--- src/rtl/pix_splitter.sv ---
// Pixel splitter: two-word pixels in, one first-word-fall-through FIFO
// per colour channel out. A pixel is stored in all three FIFOs or in none.
//
// Ports:
//   clk, res             clock, synchronous active-high reset
//   din, shoot           pixel word and its valid strobe
//   vsync                frame sync; realigns the pixel phase
//   r/g/b_req            per-channel read request
//   r/g/b_q              FIFO head data
//   r/g/b_emp, r/g/b_ful FIFO empty / full flags (registered)
//   phase                0 = expecting first word, 1 = expecting second word
//   pix_drop             one-cycle pulse for a pixel discarded on full
//   drop_cnt             saturating drop counter
//
// Optional feature: define PIXSPLIT_DROPCNT_EN to enable drop_cnt;
// without it drop_cnt is tied to zero.

module pix_splitter_fifo #(
    parameter int W     = 4,
    parameter int DEPTH = 16
) (
    input  logic         clk,
    input  logic         res,
    input  logic         wr,
    input  logic [W-1:0] wdata,
    input  logic         rd,
    output logic [W-1:0] q,
    output logic         emp,
    output logic         ful
);
    localparam int AW = $clog2(DEPTH);
    localparam logic [AW:0] CNT_FULL = (AW+1)'(DEPTH);
    localparam logic [AW:0] CNT_ONE  = (AW+1)'(1);

    logic [W-1:0]  mem_q [DEPTH];
    logic [AW-1:0] rd_ptr_q, rd_ptr_d, wr_ptr_q, wr_ptr_d, rd_ptr_nx;
    logic [AW:0]   cnt_q, cnt_d;
    logic [W-1:0]  q_q, q_d;
    logic          emp_q, emp_d, ful_q, ful_d;
    logic          wr_en, rd_en;

    always_comb begin
        wr_en     = wr & ~ful_q;
        rd_en     = rd & ~emp_q;
        rd_ptr_d  = rd_ptr_q;
        wr_ptr_d  = wr_ptr_q;
        cnt_d     = cnt_q;
        q_d       = q_q;
        rd_ptr_nx = rd_ptr_q + 1'b1;
        if (wr_en) wr_ptr_d = wr_ptr_q + 1'b1;
        if (rd_en) rd_ptr_d = rd_ptr_nx;
        case ({wr_en, rd_en})
            2'b10:   cnt_d = cnt_q + 1'b1;
            2'b01:   cnt_d = cnt_q - 1'b1;
            default: cnt_d = cnt_q;
        endcase
        // Head register: with one entry left, the next head can only be
        // the word being written this cycle (memory is not yet updated).
        if (rd_en) begin
            if (cnt_q == CNT_ONE) q_d = wr_en ? wdata : q_q;
            else                  q_d = mem_q[rd_ptr_nx];
        end else if (wr_en && emp_q) begin
            q_d = wdata;
        end
        emp_d = (cnt_d == '0);
        ful_d = (cnt_d == CNT_FULL);
    end

    always_ff @(posedge clk) begin
        if (wr_en) mem_q[wr_ptr_q] <= wdata;
    end

    always_ff @(posedge clk) begin
        if (res) begin
            rd_ptr_q <= '0;
            wr_ptr_q <= '0;
            cnt_q    <= '0;
            q_q      <= '0;
            emp_q    <= 1'b1;
            ful_q    <= 1'b0;
        end else begin
            rd_ptr_q <= rd_ptr_d;
            wr_ptr_q <= wr_ptr_d;
            cnt_q    <= cnt_d;
            q_q      <= q_d;
            emp_q    <= emp_d;
            ful_q    <= ful_d;
        end
    end

    assign q   = q_q;
    assign emp = emp_q;
    assign ful = ful_q;
endmodule

module pix_splitter #(
    parameter int CW    = 4,
    parameter int DEPTH = 16
) (
    input  logic            clk,
    input  logic            res,
    input  logic [2*CW-1:0] din,
    input  logic            shoot,
    input  logic            vsync,
    input  logic            r_req,
    input  logic            g_req,
    input  logic            b_req,
    output logic [CW-1:0]   r_q,
    output logic [CW-1:0]   g_q,
    output logic [CW-1:0]   b_q,
    output logic            r_emp,
    output logic            g_emp,
    output logic            b_emp,
    output logic            r_ful,
    output logic            g_ful,
    output logic            b_ful,
    output logic            phase,
    output logic            pix_drop,
    output logic [15:0]     drop_cnt
);
    logic          phase_q, phase_d;
    logic [CW-1:0] hold_q, hold_d;
    logic          drop_q, drop_d;
    logic          acc, any_ful, wr_pix;

    always_comb begin
        any_ful = r_ful | g_ful | b_ful;
        acc     = shoot & ~vsync;
        wr_pix  = acc & phase_q & ~any_ful;
        drop_d  = acc & phase_q & any_ful;
        phase_d = phase_q;
        hold_d  = hold_q;
        if (vsync) begin
            phase_d = 1'b0;
            hold_d  = '0;
        end else if (shoot) begin
            phase_d = ~phase_q;
            if (!phase_q) hold_d = din[CW-1:0];
        end
    end

    always_ff @(posedge clk) begin
        if (res) begin
            phase_q <= 1'b0;
            hold_q  <= '0;
            drop_q  <= 1'b0;
        end else begin
            phase_q <= phase_d;
            hold_q  <= hold_d;
            drop_q  <= drop_d;
        end
    end

    pix_splitter_fifo #(.W(CW), .DEPTH(DEPTH)) u_r (
        .clk(clk), .res(res), .wr(wr_pix), .wdata(hold_q),
        .rd(r_req), .q(r_q), .emp(r_emp), .ful(r_ful)
    );
    pix_splitter_fifo #(.W(CW), .DEPTH(DEPTH)) u_g (
        .clk(clk), .res(res), .wr(wr_pix), .wdata(din[CW-1:0]),
        .rd(g_req), .q(g_q), .emp(g_emp), .ful(g_ful)
    );
    pix_splitter_fifo #(.W(CW), .DEPTH(DEPTH)) u_b (
        .clk(clk), .res(res), .wr(wr_pix), .wdata(din[2*CW-1:CW]),
        .rd(b_req), .q(b_q), .emp(b_emp), .ful(b_ful)
    );

    assign phase    = phase_q;
    assign pix_drop = drop_q;

`ifdef PIXSPLIT_DROPCNT_EN
    logic [15:0] dcnt_q, dcnt_d;

    // Counts with the same edge that raises pix_drop, so the count and
    // the pulse become visible together.
    always_comb begin
        dcnt_d = dcnt_q;
        if (vsync)                           dcnt_d = '0;
        else if (drop_d && dcnt_q != 16'hFFFF) dcnt_d = dcnt_q + 16'd1;
    end

    always_ff @(posedge clk) begin
        if (res) dcnt_q <= '0;
        else     dcnt_q <= dcnt_d;
    end

    assign drop_cnt = dcnt_q;
`else
    assign drop_cnt = 16'h0000;
`endif
endmodule
--- config.mk ---
export PLATFORM = ihp-sg13g2
export DESIGN_NAME = pix_splitter
export DESIGN_NICKNAME = d
export VERILOG_FILES = /design/src/rtl/pix_splitter.sv
export SDC_FILE = /design/constraint.sdc
export NUM_CORES = 1
export LEC_CHECK = 0
export BUFFER_PORTS_ARGS = -buffer_cell sg13g2_buf_4
export CAP_MARGIN = 20
export CORE_AREA = 20 20 262 265
export DETAILED_ROUTE_END_ITERATION = 8
export DIE_AREA = 0 0 282 285
export PLACE_DENSITY = 0.62
export SYNTH_ARGS = -nofsm -noshare
export SYNTH_HDL_FRONTEND = slang
export SYNTH_SLANG_ARGS = --single-unit
--- constraint.sdc ---
create_clock -name clk -period 1.7 [get_ports clk]
set_input_delay 0.34 -clock clk [delete_from_list [all_inputs] [get_ports clk]]
set_output_delay 0.34 -clock clk [all_outputs]
set_load 0.01 [all_outputs]
Yosys cells after proc, flatten, opt, wreduce, memory -nomap -nowiden:

Memory sizes are Yosys's and may differ from the RTL's.
Cells that the tools add are included.

* add/subtract/negate cells: 12
* equality and inequality tests: 15
* multiplexer cells: 21
* bitwise operators: 21
* reductions and logical operators: 14

Operator list (number)
* $mux 4: 12
* $pmux 5 s2: 3
* $add 4x1->4 const B: 6
* $add 5x1->5 const B: 3
* $eq 5x1->1 const B: 3
* $eq 5x5->1 const B: 3
* $logic_not 5->1: 3
* $sub 5x1->5 const B: 3
* $and 1x1->1: 10
* $ne 3x2->1 const B: 3
* $not 1->1: 9
* $reduce_and 2->1: 4
* $eq 2x1->1 const B: 3
* $eq 2x2->1 const B: 3
* $mux 1: 6
* $reduce_bool 2->1: 3
* $logic_and 1x1->1: 3
* $or 1x1->1: 2
* $reduce_or 2->1: 1

* register bits after elaboration: 63
* RAM bits: 192
* output and inout bits: 36
* memories: 3

Memories
* u_b.mem_q: words 16, bits a word 4, read ports 1, clocked after Yosys merged registers in 0, write ports 1, RTL line 35 `logic [W-1:0] mem_q [DEPTH];`
* u_g.mem_q: words 16, bits a word 4, read ports 1, clocked after Yosys merged registers in 0, write ports 1, RTL line 35
* u_r.mem_q: words 16, bits a word 4, read ports 1, clocked after Yosys merged registers in 0, write ports 1, RTL line 35

Logic depth before layout (Yosys ltp):

Gate-level depths: netlist (run 1).

* word-level depth: 8
* mapped depth: 8
* gate-level depth less buffers: 5

By module:

A second synthesis (run 1) with hierarchy kept.

* cells, all modules: 1058
* area total of the unflattened synthesis: 23497.7 µm²

By module, submodules not included
* pix_splitter_fifo at u_g ...: times used 2, cells an instance 349, area each 7741.8 µm², sequential area each 4066.1 µm²
* pix_splitter_fifo at u_b: times used 1, cells an instance 319, area each 7393.6 µm², sequential area each 4066.1 µm²
* pix_splitter: times used 1, cells an instance 41, area each 620.5 µm², sequential area each 293.9 µm²

Worst setup path after synthesis (run 1):

OpenSTA, ideal clock, no wires.

* path type: input to register
* start: input port vsync
* end: memory u_g.mem_q[12][3]
* setup time: 0.122 ns
* arrival: 1.286 ns
* data required time: 1.578 ns
* slack: 0.292 ns
* stages on the path: 7
* path buffers: 3
* cell sequence: nand3b_1 -> buf_4 -> or2_1 -> buf_8 -> buf_16 -> nor4_2 -> mux2_1

* cells in the longest elaborated chain, start to end: 7

RTL lines
* from (decl): RTL line 104 `input logic vsync,`
* $not 1->1: RTL line 128 `acc = shoot & ~vsync;`
* $and 1x1->1: RTL line 128
* $and 1x1->1 (2 in a row): RTL line 129 `wr_pix = acc & phase_q & ~any_ful;`
* $and 1x1->1: RTL line 43 `wr_en = wr & ~ful_q;`
* $mux 1: RTL line 70 `if (wr_en) mem_q[wr_ptr_q] <= wdata;`
* $mux 1 (not written as such): RTL line 70
* to (decl): RTL line 35

Every way passes these cells.

Worst setup path in the final report (run 1):

* start: register u_g.ful_q (netlist: u_g.ful)
* end: memory u_r.mem_q[11][0]

* cells in the longest elaborated chain, start to end: 7

RTL lines
* from (decl): RTL line 39 `logic emp_q, emp_d, ful_q, ful_d;`
* from (signal assigned): RTL line 87 `ful_q <= ful_d;`
* $or 1x1->1 (2 in a row): RTL line 127 `any_ful = r_ful | g_ful | b_ful;`
* $not 1->1: RTL line 129
* $and 1x1->1: RTL line 129
* $and 1x1->1: RTL line 43
* $mux 1: RTL line 70
* $mux 1 (not written as such): RTL line 70
* to (decl): RTL line 35

Every way passes these cells.

==> results of run 1 <==
-- metrics by stage --
| stage | setup WS, ns | area (sq um) | util | hold WS, ns | std cells |
|---|---|---|---|---|---|
| floorplan | 0.292 | 25100 | - | 0.297 | 1336 |
| global placement | -0.0179 | 25400 | 0.435 | 0.302 | 1353 |
| detailed placement | 0.0125 | 25400 | 0.435 | 0.304 | 1353 |
| CTS | 0.0719 | 27100 | 0.464 | 0.186 | 1395 |
| global route | 0.000167 | 27100 | 0.464 | 0.183 | 1397 |
| finish | 0.119 | 27100 | 0.464 | 0.213 | 1397 |
-- layout make-up --
cell class	instances	area [sq um]
Multi-Input combinational cell	678	9600
Clock inverter	1	5.44
Clock buffer	41	1660
Fill cell	3285	31300
Tie cell	271	1970
Timing Repair Buffer	136	1300
Inverter	15	81.6
Sequential cell	255	12500
-- cells in the mapped netlist (all sizes together), types with 2 or more instances --
library cell	number
a21o	3
a21oi	40
a221oi	15
a22oi	21
and2	16
and3	7
and4	2
buf	117
dfrbpq	255
inv	15
mux2	233
mux4	30
nand2	36
nand2b	17
nand3	13
nand3b	7
nand4	6
nor2	93
nor2b	22
nor3	18
nor4	16
o21ai	31
or2	12
or3	9
xnor2	17
xor2	14
-- layer usage --
layer / vias to the layer above / global-route usage
Metal1: 4359 / -
Metal2: 3592 / 0.156
Metal3: 51 / 0.107
Metal4: 0 / 0
Metal5: - / 0
-- worst min-delay path by stage --
| stage | startpoint | to | cells after the start |
|---|---|---|---|
| CTS | shoot | pix_drop | 2 |
| floorplan | u_r.mem_q[4][1] | u_r.mem_q[4][1] | 1 |
| finish | res | u_r.ful | 2 |
| detailed placement | u_r.q[3] | u_r.q[3] | 2 |
| global placement | u_r.q[3] | u_r.q[3] | 2 |
| global route | res | u_r.ful | 2 |
-- state kept, by name, indices dropped and copies added, names as in the netlist, 5 cells and up --
| name | flops |
|---|---|
| u_g.cnt_q | 5 |
| u_r.cnt_q | 5 |
| u_g.mem_q | 64 |
| u_r.mem_q | 64 |
| u_b.cnt_q | 5 |
| u_b.mem_q | 64 |
-- logic make-up (layout without fill, tap and decap cells) --
logic type / after synthesis / after routing / synth area share
muxes: 263 / 263 / 0.232
DFF: 255 / 255 / 0.540
xor gates and xnor gates: 31 / 31 / 0.0194
AOI/OAI and AO/OA: 110 / 110 / 0.0487
other: 2 / 271 / 0.000627
buffers and inverters: 132 / 193 / 0.0454
and+or+nand+nor: 274 / 274 / 0.114
-- power breakdown --
group          internal, mW  switching (mW)
logic                 0.779           0.693
registers              8.56           0.194
clock network          3.12            1.70
-- critical path: cells and delay by family (launching register included) --
kind	cells	cell delay, ns
simple gates	4	0.60
flops	1	0.22
buf+inv	3	0.45
mux	1	0.18
==> summary.md, run 1 <==
| Metric | Value |
|---|---|
| Actual slew at the worst max-slew pin | `0.360 ns` |
| Num ports | `51` |
| # clock sinks | `255` |
| Critical Path Fanout Max | `7` |
| Largest net degree at the start of global routing | `9` |
| Routability cong. | `0.488` |
| Worst Hold Class | `in -> reg` |
| Post-Syn Area per Cell | `21.7 sq um` |
| Unique masters post-synth | `37` |
| Total grt overflow | `0` |
| CTS buffer count | `41` |
| Period Utilization, post-route | `0.930` |
| Crit-path max cell delay | `0.24 ns` |
| Max_cap viols | `0` |
| Post-synth top area share | `0.540` |
| Metal3 WL | `17,800 microns` |
| Post-CTS sizing | `0` |
| Max Slew Vio Count | `0` |
| Remaining DRCs | `0` |
| Worst path cell trace | `or3_1, nor2_2, buf_2, nand3_1, buf_2, nor2_1, buf_1, mux2_1` |
| Pwr dens | `555 nW/um^2` |
| Via count | `8,002` |
| Max Fclk | `633 MHz` |
| Max-fanout violation count | `0` |
| First-pass GRT wire length | `60,700 microns` |
| Clock skew | `0.00720 ns` |
| Die area | `80,400 sq um` |
| CP startpoint kind | `register` |
| WS Path Type | `reg -> reg` |
| Dominant cell type by area after synthesis | `dfrbpq_1` |
| Worst relative slew slack | `0.857` |
| First-pass iteration count of the detailed router | `5` |
| Setup Buffers After CTS | `0` |
| Synthesized netlist cell count | `1,067` |
| Ys flop type | `dfrbpq_1` |
| Ant. Diodes | `0` |
| Vias in the first global route | `8,786` |
| Worst skew pair latency | `0.30 ns` |
| Max layer used | `Metal4` |
| Crit path to | `u_r.mem_q[11][0]` |
| Die Height | `285 microns` |
| Reg2Reg Depth | `8` |
| Cell mode on critical path | `buf_2` |
| H-tree depth | `3` |
| Minimum clock period | `1.58 ns` |
| Routed wl Metal4 | `116 microns` |
| Clock-pin slew on the worst setup and hold paths | `0.03 ns` |
| Hold buffer count at CTS | `0` |
| Worst path slowest cell | `or3_1` |
| Leak Pwr | `2110 nW` |
| Mapped Area | `23,200 sq um` |
| Setup TNS | `0 ns` |
| Via/cell ratio | `5.73` |
| VDD IR max | `6.45 mV` |
| Wirelength, routed | `38,800 microns` |
| Top post-synthesis cells by area | `dfrbpq_1 (54%), mux2_1 (18%), mux4_1 (4.9%), buf_1 (2.9%), nor2_1 (1.9%)` |
| Max Root-Sink Buffers | `3` |
| Data arrival time of the critical path | `1.76 ns` |
| Initial antenna violation count | `0` |
| Sequential element share of the synthesized area | `0.540` |
| Fin nets | `1,413` |
| Metal2 WL | `20,900 microns` |
| FF+latch count, synth | `255` |
| Rows | `64` |
| Share of layout cells above drive strength 1 | `0.105` |
| CTS tree | `built` |
| Run status | `complete, no violations` |
| R2R Setup Slk | `0.12 ns` |
| Critical path startpoint | `u_g.ful` |
| RSZ-0062 raised after global routing | `no` |
| R2r startpoint | `u_g.ful` |
| Core Region | `58,400 sq um` |
| PortBufs | `34` |
| Post-route ant nets | `0` |
| Root buf cell | `buf_8` |
| Required @ worst endpoint | `1.88 ns` |
| Commonest non-fill, non-tap cells in the layout | `dfrbpq_1 (255), tiehi (255), mux2_1 (233)` |
| Die W | `282 microns` |
| Warnings, synthesis | `1` |
| Worst r2r dst | `u_r.mem_q[11][0]` |
| Total GRT Usage | `0.0645` |
| Synth-to-Final Area Change | `17.1%` |
| Wirelength per Cell | `27.8 microns` |
| Starting density of the core | `0.396` |
| Hpwl dp | `29,600 microns` |
| Taps Inserted | `0` |
| Final Hold Fails | `0` |
| Endpoints failing setup | `0` |
| Total Power | `15.0 mW` |
| DR iter-0 viols | `241` |
| Crit. End Element | `register` |
(Power assumes the default switching activity.)
==> inputs of run 2 (changes only) <==
--- a/config.mk
+++ b/config.mk
@@ -5,11 +5,12 @@
 export SDC_FILE = /design/constraint.sdc
 export NUM_CORES = 1
 export LEC_CHECK = 0
+export ABC_AREA = 1
 export BUFFER_PORTS_ARGS = -buffer_cell sg13g2_buf_4
 export CAP_MARGIN = 20
-export CORE_AREA = 20 20 262 265
+export CORE_AREA = 20 20 255 258
 export DETAILED_ROUTE_END_ITERATION = 8
-export DIE_AREA = 0 0 282 285
+export DIE_AREA = 0 0 275 278
 export PLACE_DENSITY = 0.62
 export SYNTH_ARGS = -nofsm -noshare
 export SYNTH_HDL_FRONTEND = slang
==> run 2 against run 1 <==
  * Area after synthesis decreased by 5.4%
  * Final cell count increased by 21%
  * Fmax increased by 6.5%
  * Worst hold slack improved by 0.013 ns
  * First-iteration DRC count increased by 69%
  * Routed wire length increased by 6.5%
  * Non-clock buffer count decreased by 25
  * Combinational power increased by 3%
  * Design area decreased by 4.3%
  * Synthesized cell count increased by 25%
  * Clock skew increased by 0.0044 ns
  * Largest cell class unchanged
==> summary.md, run 2 <==
| Metric | Value |
|---|---|
| Vias in the first global route | `10,100 (was 8,786)` |
| Initial antenna violation count | `0 (unchanged)` |
| # clock sinks | `255 (unchanged)` |
| Hold buffer count at CTS | `0 (unchanged)` |
| Crit. End Element | `register (unchanged)` |
| Xor/xnor share of the synthesized area | `0.00663 (was 0.0194)` |
| Die Height | `278 microns (was 285 microns)` |
| Commonest non-fill, non-tap cells in the layout | `nand2_1 (290), dfrbpq_1 (255), tiehi (255) (was dfrbpq_1 (255), tiehi (255), mux2_1 (233))` |
| Post-Syn Area per Cell | `16.4 sq um (was 21.7 sq um)` |
| Wirelength, routed | `41,300 microns (was 38,800 microns)` |
| Mux share of post-synthesis cell area | `0 (was 0.232)` |
| First-pass GRT wire length | `65,400 microns (was 60,700 microns)` |
| Dominant cell type by area after synthesis | `dfrbpq_1 (unchanged)` |
| Fin nets | `1,703 (was 1,413)` |
| Rows | `62 (was 64)` |
| DR iter-0 viols | `407 (was 241)` |
| Ys flop type | `dfrbpq_1 (unchanged)` |
| Data arrival time of the critical path | `1.65 ns (was 1.76 ns)` |
| Max Fclk | `673 MHz (was 633 MHz)` |
| Largest net degree at the start of global routing | `9 (unchanged)` |
| Starting density of the core | `0.398 (was 0.396)` |
| Synth-to-Final Area Change | `18.4% (was 17.1%)` |
| Total net switching power | `2.90 mW (was 2.59 mW)` |
| Pint | `12.2 mW (was 12.5 mW)` |
| Setup Buffers After CTS | `0 (unchanged)` |
| Post-CTS sizing | `0 (unchanged)` |
| Run status | `complete, no violations (unchanged)` |
| Max Root-Sink Buffers | `3 (unchanged)` |
| WS Path Type | `reg -> reg (unchanged)` |
| Worst path cell trace | `nor3_2, nand2_2, buf_1, nor2_2, nand3_1, nand2_1, nand2_1, nor2_1, nand3_1, nand2_1 (was or3_1, nor2_2, buf_2, nand3_1, buf_2, nor2_1, buf_1, mux2_1)` |
| Sw frac | `0.192 (was 0.172)` |
| Core Region | `55,000 sq um (was 58,400 sq um)` |
| Routability cong. | `0.472 (was 0.488)` |
| Warnings, synthesis | `1 (unchanged)` |
| Critical Path Fanout Max | `8 (was 7)` |
| Synth top cells by count | `nand2_1 (290), dfrbpq_1 (255), o21ai_1 (221), a22oi_1 (96), nand3_1 (91) (was dfrbpq_1 (255), mux2_1 (233), buf_1 (91), nor2_1 (60), a21oi_1 (40))` |
| Hold Slack | `0.226 ns (was 0.213 ns)` |
| Via/cell ratio | `5.78 (was 5.73)` |
| CP startpoint kind | `register (unchanged)` |
| Fin cells | `1,687 (was 1,397)` |
| Share of layout cells above drive strength 1 | `0.0966 (was 0.105)` |
| Wirelength per Cell | `24.5 microns (was 27.8 microns)` |
| Required @ worst endpoint | `1.87 ns (was 1.88 ns)` |
| Root buf cell | `buf_8 (unchanged)` |
| Period Utilization, post-route | `0.874 (was 0.930)` |
| Crit-path max cell delay | `0.23 ns (was 0.24 ns)` |
| Mapped Area | `21,900 sq um (was 23,200 sq um)` |
| Minimum clock period | `1.48 ns (was 1.58 ns)` |
| CTS tree | `built (unchanged)` |
| Post-route ant nets | `0 (unchanged)` |
| Top Registers | `u_b.mem_q: 64 flops, u_g.mem_q: 64 flops, u_r.mem_q: 64 flops (unchanged)` |
| Final Cell Area | `25,900 sq um (was 27,100 sq um)` |
| Largest family of logic cells by synthesized area | `simple AND/OR/NAND/NOR gates (was multiplexers)` |
| Seq pwr share | `0.579 (was 0.582)` |
| Leak Pwr | `1940 nW (was 2110 nW)` |
| Clock-pin slew on the worst setup and hold paths | `0.03 ns (about the same)` |
| Worst path slowest cell | `dfrbpq_1 (was or3_1)` |
| Unique masters post-synth | `28 (was 37)` |
| RSZ-0062 raised after global routing | `no (unchanged)` |
| Post-synthesis compound-gate area fraction | `0.164 (was 0.0487)` |
| Simple-gate share of the synthesized area | `0.209 (was 0.114)` |
| Max Slew Vio Count | `0 (unchanged)` |
| Total GRT Usage | `0.0711 (was 0.0645)` |
| Cell mode on critical path | `nand2_1 (was buf_2)` |
| Total Power | `15.1 mW (was 15.0 mW)` |
| Worst relative slew slack | `0.846 (was 0.857)` |
| Taps Inserted | `0 (unchanged)` |
| Endpoints failing setup | `0 (unchanged)` |
| Final Hold Fails | `0 (unchanged)` |
| FILL cells | `3,231 (was 3,285)` |
| Via count | `9,751 (was 8,002)` |
| Remaining DRCs | `0 (unchanged)` |
| Die W | `275 microns (was 282 microns)` |
| H-tree depth | `3 (unchanged)` |
| PortBufs | `34 (unchanged)` |
| CTS buffer count | `41 (unchanged)` |
| FF+latch count, synth | `255 (unchanged)` |
| Num ports | `51 (unchanged)` |
| Synthesized netlist cell count | `1,335 (was 1,067)` |
| Count leader, synth | `nand2_1 (was dfrbpq_1)` |
| Ant. Diodes | `0 (unchanged)` |
| Setup TNS | `0 ns (unchanged)` |
| Pwr dens | `583 nW/um^2 (was 555 nW/um^2)` |
| Dpl cell area | `24,300 sq um (was 25,400 sq um)` |
| Dpl cells | `1,645 (was 1,353)` |
| Commonest non-fill, non-tap cell in the layout | `nand2_1` |
| Total grt overflow | `0 (unchanged)` |
| Worst Hold Class | `in -> reg (unchanged)` |
| Clock power share | `0.320 (was 0.321)` |
| Max-fanout violation count | `0 (unchanged)` |
| Hpwl dp | `31,300 microns (was 29,600 microns)` |
| First-pass iteration count of the detailed router | `7 (was 5)` |
| Actual slew at the worst max-slew pin | `0.387 ns (was 0.360 ns)` |
| Max_cap viols | `0 (unchanged)` |
| VDD IR max | `21.2 mV (was 6.45 mV)` |
| Sequential element share of the synthesized area | `0.570 (was 0.540)` |
| Worst skew pair latency | `0.29 ns (was 0.30 ns)` |
| Top post-synthesis cells by area | `dfrbpq_1 (57%), nand2_1 (9.6%), o21ai_1 (9.2%), a22oi_1 (4.8%), nand3_1 (3.8%) (was dfrbpq_1 (54%), mux2_1 (18%), mux4_1 (4.9%), buf_1 (2.9%), nor2_1 (1.9%))` |
| Combinational share of power | `0.101 (was 0.098)` |
| Die area | `76,500 sq um (was 80,400 sq um)` |
| Clock skew | `0.0116 ns (was 0.00720 ns)` |
| Post-synth top area share | `0.570 (was 0.540)` |
run 2: cell count changes after synthesis, moves of 30 or more:
| cell | change |
|---|---|
| inv_1 | +51 |
| mux4_1 | -30 |
| nand2_2 | +45 |
| mux2_1 | -233 |
| nand3_1 | +78 |
| o21ai_1 | +190 |
| buf_1 | -49 |
| a22oi_1 | +75 |
| nand2_1 | +254 |
run 2: final timing paths:
path / from / endpoint / slack, ns / cells after the start
hold reg to reg: u_r.mem_q[2][1] / u_r.mem_q[2][1] / 0.29 / 2
hold / removal: res / u_r.wr_ptr_q[1] / 0.23 / 2
setup reg to reg: u_g.ful / u_b.emp / 0.22 / 10
setup / recovery: u_g.ful / u_b.emp / 0.22 / 10
run 2: through the flow:
| step | worst slack, ns | util |
|---|---|---|
| finish | 0.215 | 0.472 |
| global route | 0.0635 | 0.472 |
| CTS | 0.203 | 0.472 |
| detailed placement | 0.0589 | 0.441 |
| global placement | 0.0976 | 0.441 |
| floorplan | 0.416 | - |
run 2: cells by family (layout without fill, tap and decap cells):
group,after synthesis,in the layout
buffers and inverters,144,227
AOI/OAI and AO/OA,375,375
DFF,255,255
xor gates and xnor gates,10,10
other,2,271
and+or+nand+nor,549,549
run 2: cell type report:
class,count,area [sq um],area share
clock buffers,41,1660,0.0641
clock inverters,1,5.44,0.000210
inverters,74,417,0.0161
multi-input cells,934,8310,0.321
flip-flops and latches,255,12500,0.482
tie cells,271,1970,0.0758
repair buffers,111,1080,0.0416
run 2: power groups by stage:
stage	Sequential [mW]	Clock, mW	Combinational (mW)
after floorplan	8.76	0	1.07
after global placement	8.82	0	1.50
after detailed placement	8.82	0	1.52
after CTS	8.75	4.89	1.52
after global routing	8.78	5.09	1.74
final	8.75	4.84	1.52
run 2: critical path: cells and delay by family, from the launching register on:
| family | cells | cell delay (ns) |
|---|---|---|
| buf+inv | 1 | 0.21 |
| simple gates | 9 | 0.92 |
| flops | 1 | 0.23 |
run 2: layer usage:
layer,track usage,vias to the layer above,wire length (microns)
Metal4,0,0,682
Metal5,0,-,0
Metal1,-,5197,-
Metal3,0.120,137,19200
Metal2,0.170,4417,21500
==> inputs of run 3 (changes only) <==
--- a/config.mk
+++ b/config.mk
@@ -8,9 +8,9 @@
 export ABC_AREA = 1
 export BUFFER_PORTS_ARGS = -buffer_cell sg13g2_buf_4
 export CAP_MARGIN = 20
-export CORE_AREA = 20 20 255 258
+export CORE_AREA = 20 20 187 355
 export DETAILED_ROUTE_END_ITERATION = 8
-export DIE_AREA = 0 0 275 278
+export DIE_AREA = 0 0 207 375
 export PLACE_DENSITY = 0.62
 export SYNTH_ARGS = -nofsm -noshare
 export SYNTH_HDL_FRONTEND = slang
==> run 3 against run 2 <==
  * Via count up 6.6%
  * Clock power rose by 9.3%
  * Critical path depth fell by 3
  * Final cell count up 0.24%
  * Total power increased by 3.2%
  * Non-clock buffer count rose by 4
  * Design area grew 0.87%
  * Clock-buffer cell count is the same
  * Largest power group unchanged
==> summary.md, run 3 (same netlist as run 2, synthesis figures left out) <==
| Metric | Value |
|---|---|
| Total net switching power | `2.98 mW (was 2.90 mW)` |
| Fin nets | `1,707 (was 1,703)` |
| Sw frac | `0.191 (was 0.192)` |
| Pwr dens | `596 nW/um^2 (was 583 nW/um^2)` |
| Max Slew Vio Count | `0 (unchanged)` |
| Critical Path Fanout Max | `8 (unchanged)` |
| First-pass GRT wire length | `68,100 microns (was 65,400 microns)` |
| Num ports | `51 (unchanged)` |
| Hold Slack | `0.232 ns (was 0.226 ns)` |
| PortBufs | `34 (unchanged)` |
| Via count | `10,400 (was 9,751)` |
| Taps Inserted | `0 (unchanged)` |
| Actual slew at the worst max-slew pin | `0.382 ns (was 0.387 ns)` |
| Hpwl dp | `34,500 microns (was 31,300 microns)` |
| Routability cong. | `0.497 (was 0.472)` |
| Total GRT Usage | `0.0771 (was 0.0711)` |
| Top Registers | `u_b.mem_q: 64 flops, u_g.mem_q: 64 flops, u_r.mem_q: 64 flops (unchanged)` |
| R2R Setup Slk | `0.25 ns (was 0.22 ns)` |
| Leak Pwr | `1900 nW (was 1940 nW)` |
| Data arrival time of the critical path | `1.57 ns (was 1.65 ns)` |
| Remaining DRCs | `0 (unchanged)` |
| Via/cell ratio | `6.15 (was 5.78)` |
| Minimum clock period | `1.45 ns (was 1.48 ns)` |
| Max-fanout violation count | `0 (unchanged)` |
| Pint | `12.6 mW (was 12.2 mW)` |
| Fin util | `0.478 (was 0.472)` |
| Clock power share | `0.339 (was 0.320)` |
| First-pass iteration count of the detailed router | `5 (was 7)` |
| Max_cap viols | `0 (unchanged)` |
| Post-route ant nets | `0 (unchanged)` |
| Max Root-Sink Buffers | `3 (unchanged)` |
| Commonest non-fill, non-tap cell in the layout | `nand2_1 (unchanged)` |
| Starting density of the core | `0.400 (was 0.398)` |
| Core Region | `54,800 sq um (was 55,000 sq um)` |
| Wirelength per Cell | `26.3 microns (was 24.5 microns)` |
| DR iter-0 viols | `844 (was 407)` |
| # clock sinks | `255 (unchanged)` |
| Combinational share of power | `0.100 (was 0.101)` |
| Synth-to-Final Area Change | `19.4% (was 18.4%)` |
| Commonest non-fill, non-tap cells in the layout | `nand2_1 (290), dfrbpq_1 (255), tiehi (255) (unchanged)` |
| Ant. Diodes | `0 (unchanged)` |
| Seq pwr share | `0.561 (was 0.579)` |
| Dpl cells | `1,649 (was 1,645)` |
| CP startpoint kind | `register (unchanged)` |
| Fin cells | `1,691 (was 1,687)` |
| Endpoints failing setup | `0 (unchanged)` |
| VDD IR max | `28.2 mV (was 21.2 mV)` |
| Wirelength, routed | `44,400 microns (was 41,300 microns)` |
| Vias in the first global route | `9,795 (was 10,100)` |
| Worst skew pair latency | `0.27 ns (was 0.29 ns)` |
| Setup Buffers After CTS | `0 (unchanged)` |
| Rows | `87 (was 62)` |
| Root buf cell | `buf_16 (was buf_8)` |
| Initial antenna violation count | `0 (unchanged)` |
| Clock-pin slew on the worst setup and hold paths | `0.02 ns (was 0.03 ns)` |
| Crit. End Element | `register (unchanged)` |
| Hold buffer count at CTS | `0 (unchanged)` |
| Period Utilization, post-route | `0.851 (was 0.874)` |
| Share of layout cells above drive strength 1 | `0.0993 (was 0.0966)` |
| Worst relative slew slack | `0.848 (was 0.846)` |
| Required @ worst endpoint | `1.82 ns (was 1.87 ns)` |
| Total grt overflow | `0 (unchanged)` |
| Worst Hold Class | `in -> reg (unchanged)` |
| H-tree depth | `3 (unchanged)` |
| Final Cell Area | `26,200 sq um (was 25,900 sq um)` |
| Setup TNS | `0 ns (unchanged)` |
| Die W | `207 microns (was 275 microns)` |
| Final Hold Fails | `0 (unchanged)` |
| Post-CTS sizing | `0 (unchanged)` |
| Largest net degree at the start of global routing | `9 (unchanged)` |
| WS Path Type | `reg -> reg (unchanged)` |
| CTS tree | `built (unchanged)` |
| Max Fclk | `692 MHz (was 673 MHz)` |
| Dpl cell area | `24,300 sq um (about the same)` |
| Run status | `complete, no violations (unchanged)` |
| Die area | `77,600 sq um (was 76,500 sq um)` |
| Clock skew | `0.00710 ns (was 0.0116 ns)` |
| RSZ-0062 raised after global routing | `no (unchanged)` |
| CTS buffer count | `41 (unchanged)` |
| FILL cells | `3,270 (was 3,231)` |
| Die Height | `375 microns (was 278 microns)` |
-- run 3: cell types whose count changed in the layout (fill, tap and decap cells not counted), sizes merged --
| cell | before | now |
|---|---|---|
| buf | 152 | 156 |
-- run 3: critical path, stage by stage, from the launching register on --
cell and delay (ns):
dfrbpq_1 0.23, nand2_2 0.08, nor2_2 0.12, nand2_2 0.11
buf_1 0.19, nor3_2 0.23, nand2_2 0.21, o21ai_1 0.13
-- run 3: worst paths after layout --
kind / from / endpoint / cells past startpoint
setup / recovery: phase / u_g.mem_q[9][0] / 7
hold / removal: res / u_g.cnt_q[1] / 2
setup reg to reg: phase / u_g.mem_q[9][0] / 7
hold reg to reg: u_r.mem_q[11][1] / u_r.mem_q[11][1] / 2
-- run 3: metal layers --
layer,wire length (microns),share of wire,track usage
Metal3,15700,0.35,0.0951
Metal4,3000,0.067,0.00246
Metal5,0,0,0
Metal2,25700,0.58,0.224
-- run 3: power by group through the flow --
stage / combinational [mW] / sequential [mW] / clock [mW]
final: 1.56 / 8.75 / 5.29
after global routing: 1.76 / 8.78 / 5.59
after floorplan: 1.07 / 8.76 / 0
after global placement: 1.53 / 8.81 / 0
after detailed placement: 1.54 / 8.82 / 0
after CTS: 1.55 / 8.75 / 5.37
-- run 3: final cells by class --
class                           instances  area [sq um]  area share
Multi-Input combinational cell        934          8310       0.318
Sequential cell                       255         12500       0.477
Tie cell                              271          1970      0.0752
Clock buffer                           41          1860      0.0711
Inverter                               74           417      0.0160
Timing Repair Buffer                  115          1110      0.0423
Clock inverter                          1          5.44    0.000208
-- run 3: metrics by stage --
stage	setup WS [ns]	power, mW
5_1_grt	0.0706	16.1
4_1_cts	0.234	15.7
6_report	0.254	15.6
3_5_place_dp	0.0778	10.4
3_3_place_gp	0.0972	10.3
2_1_floorplan	0.416	9.83
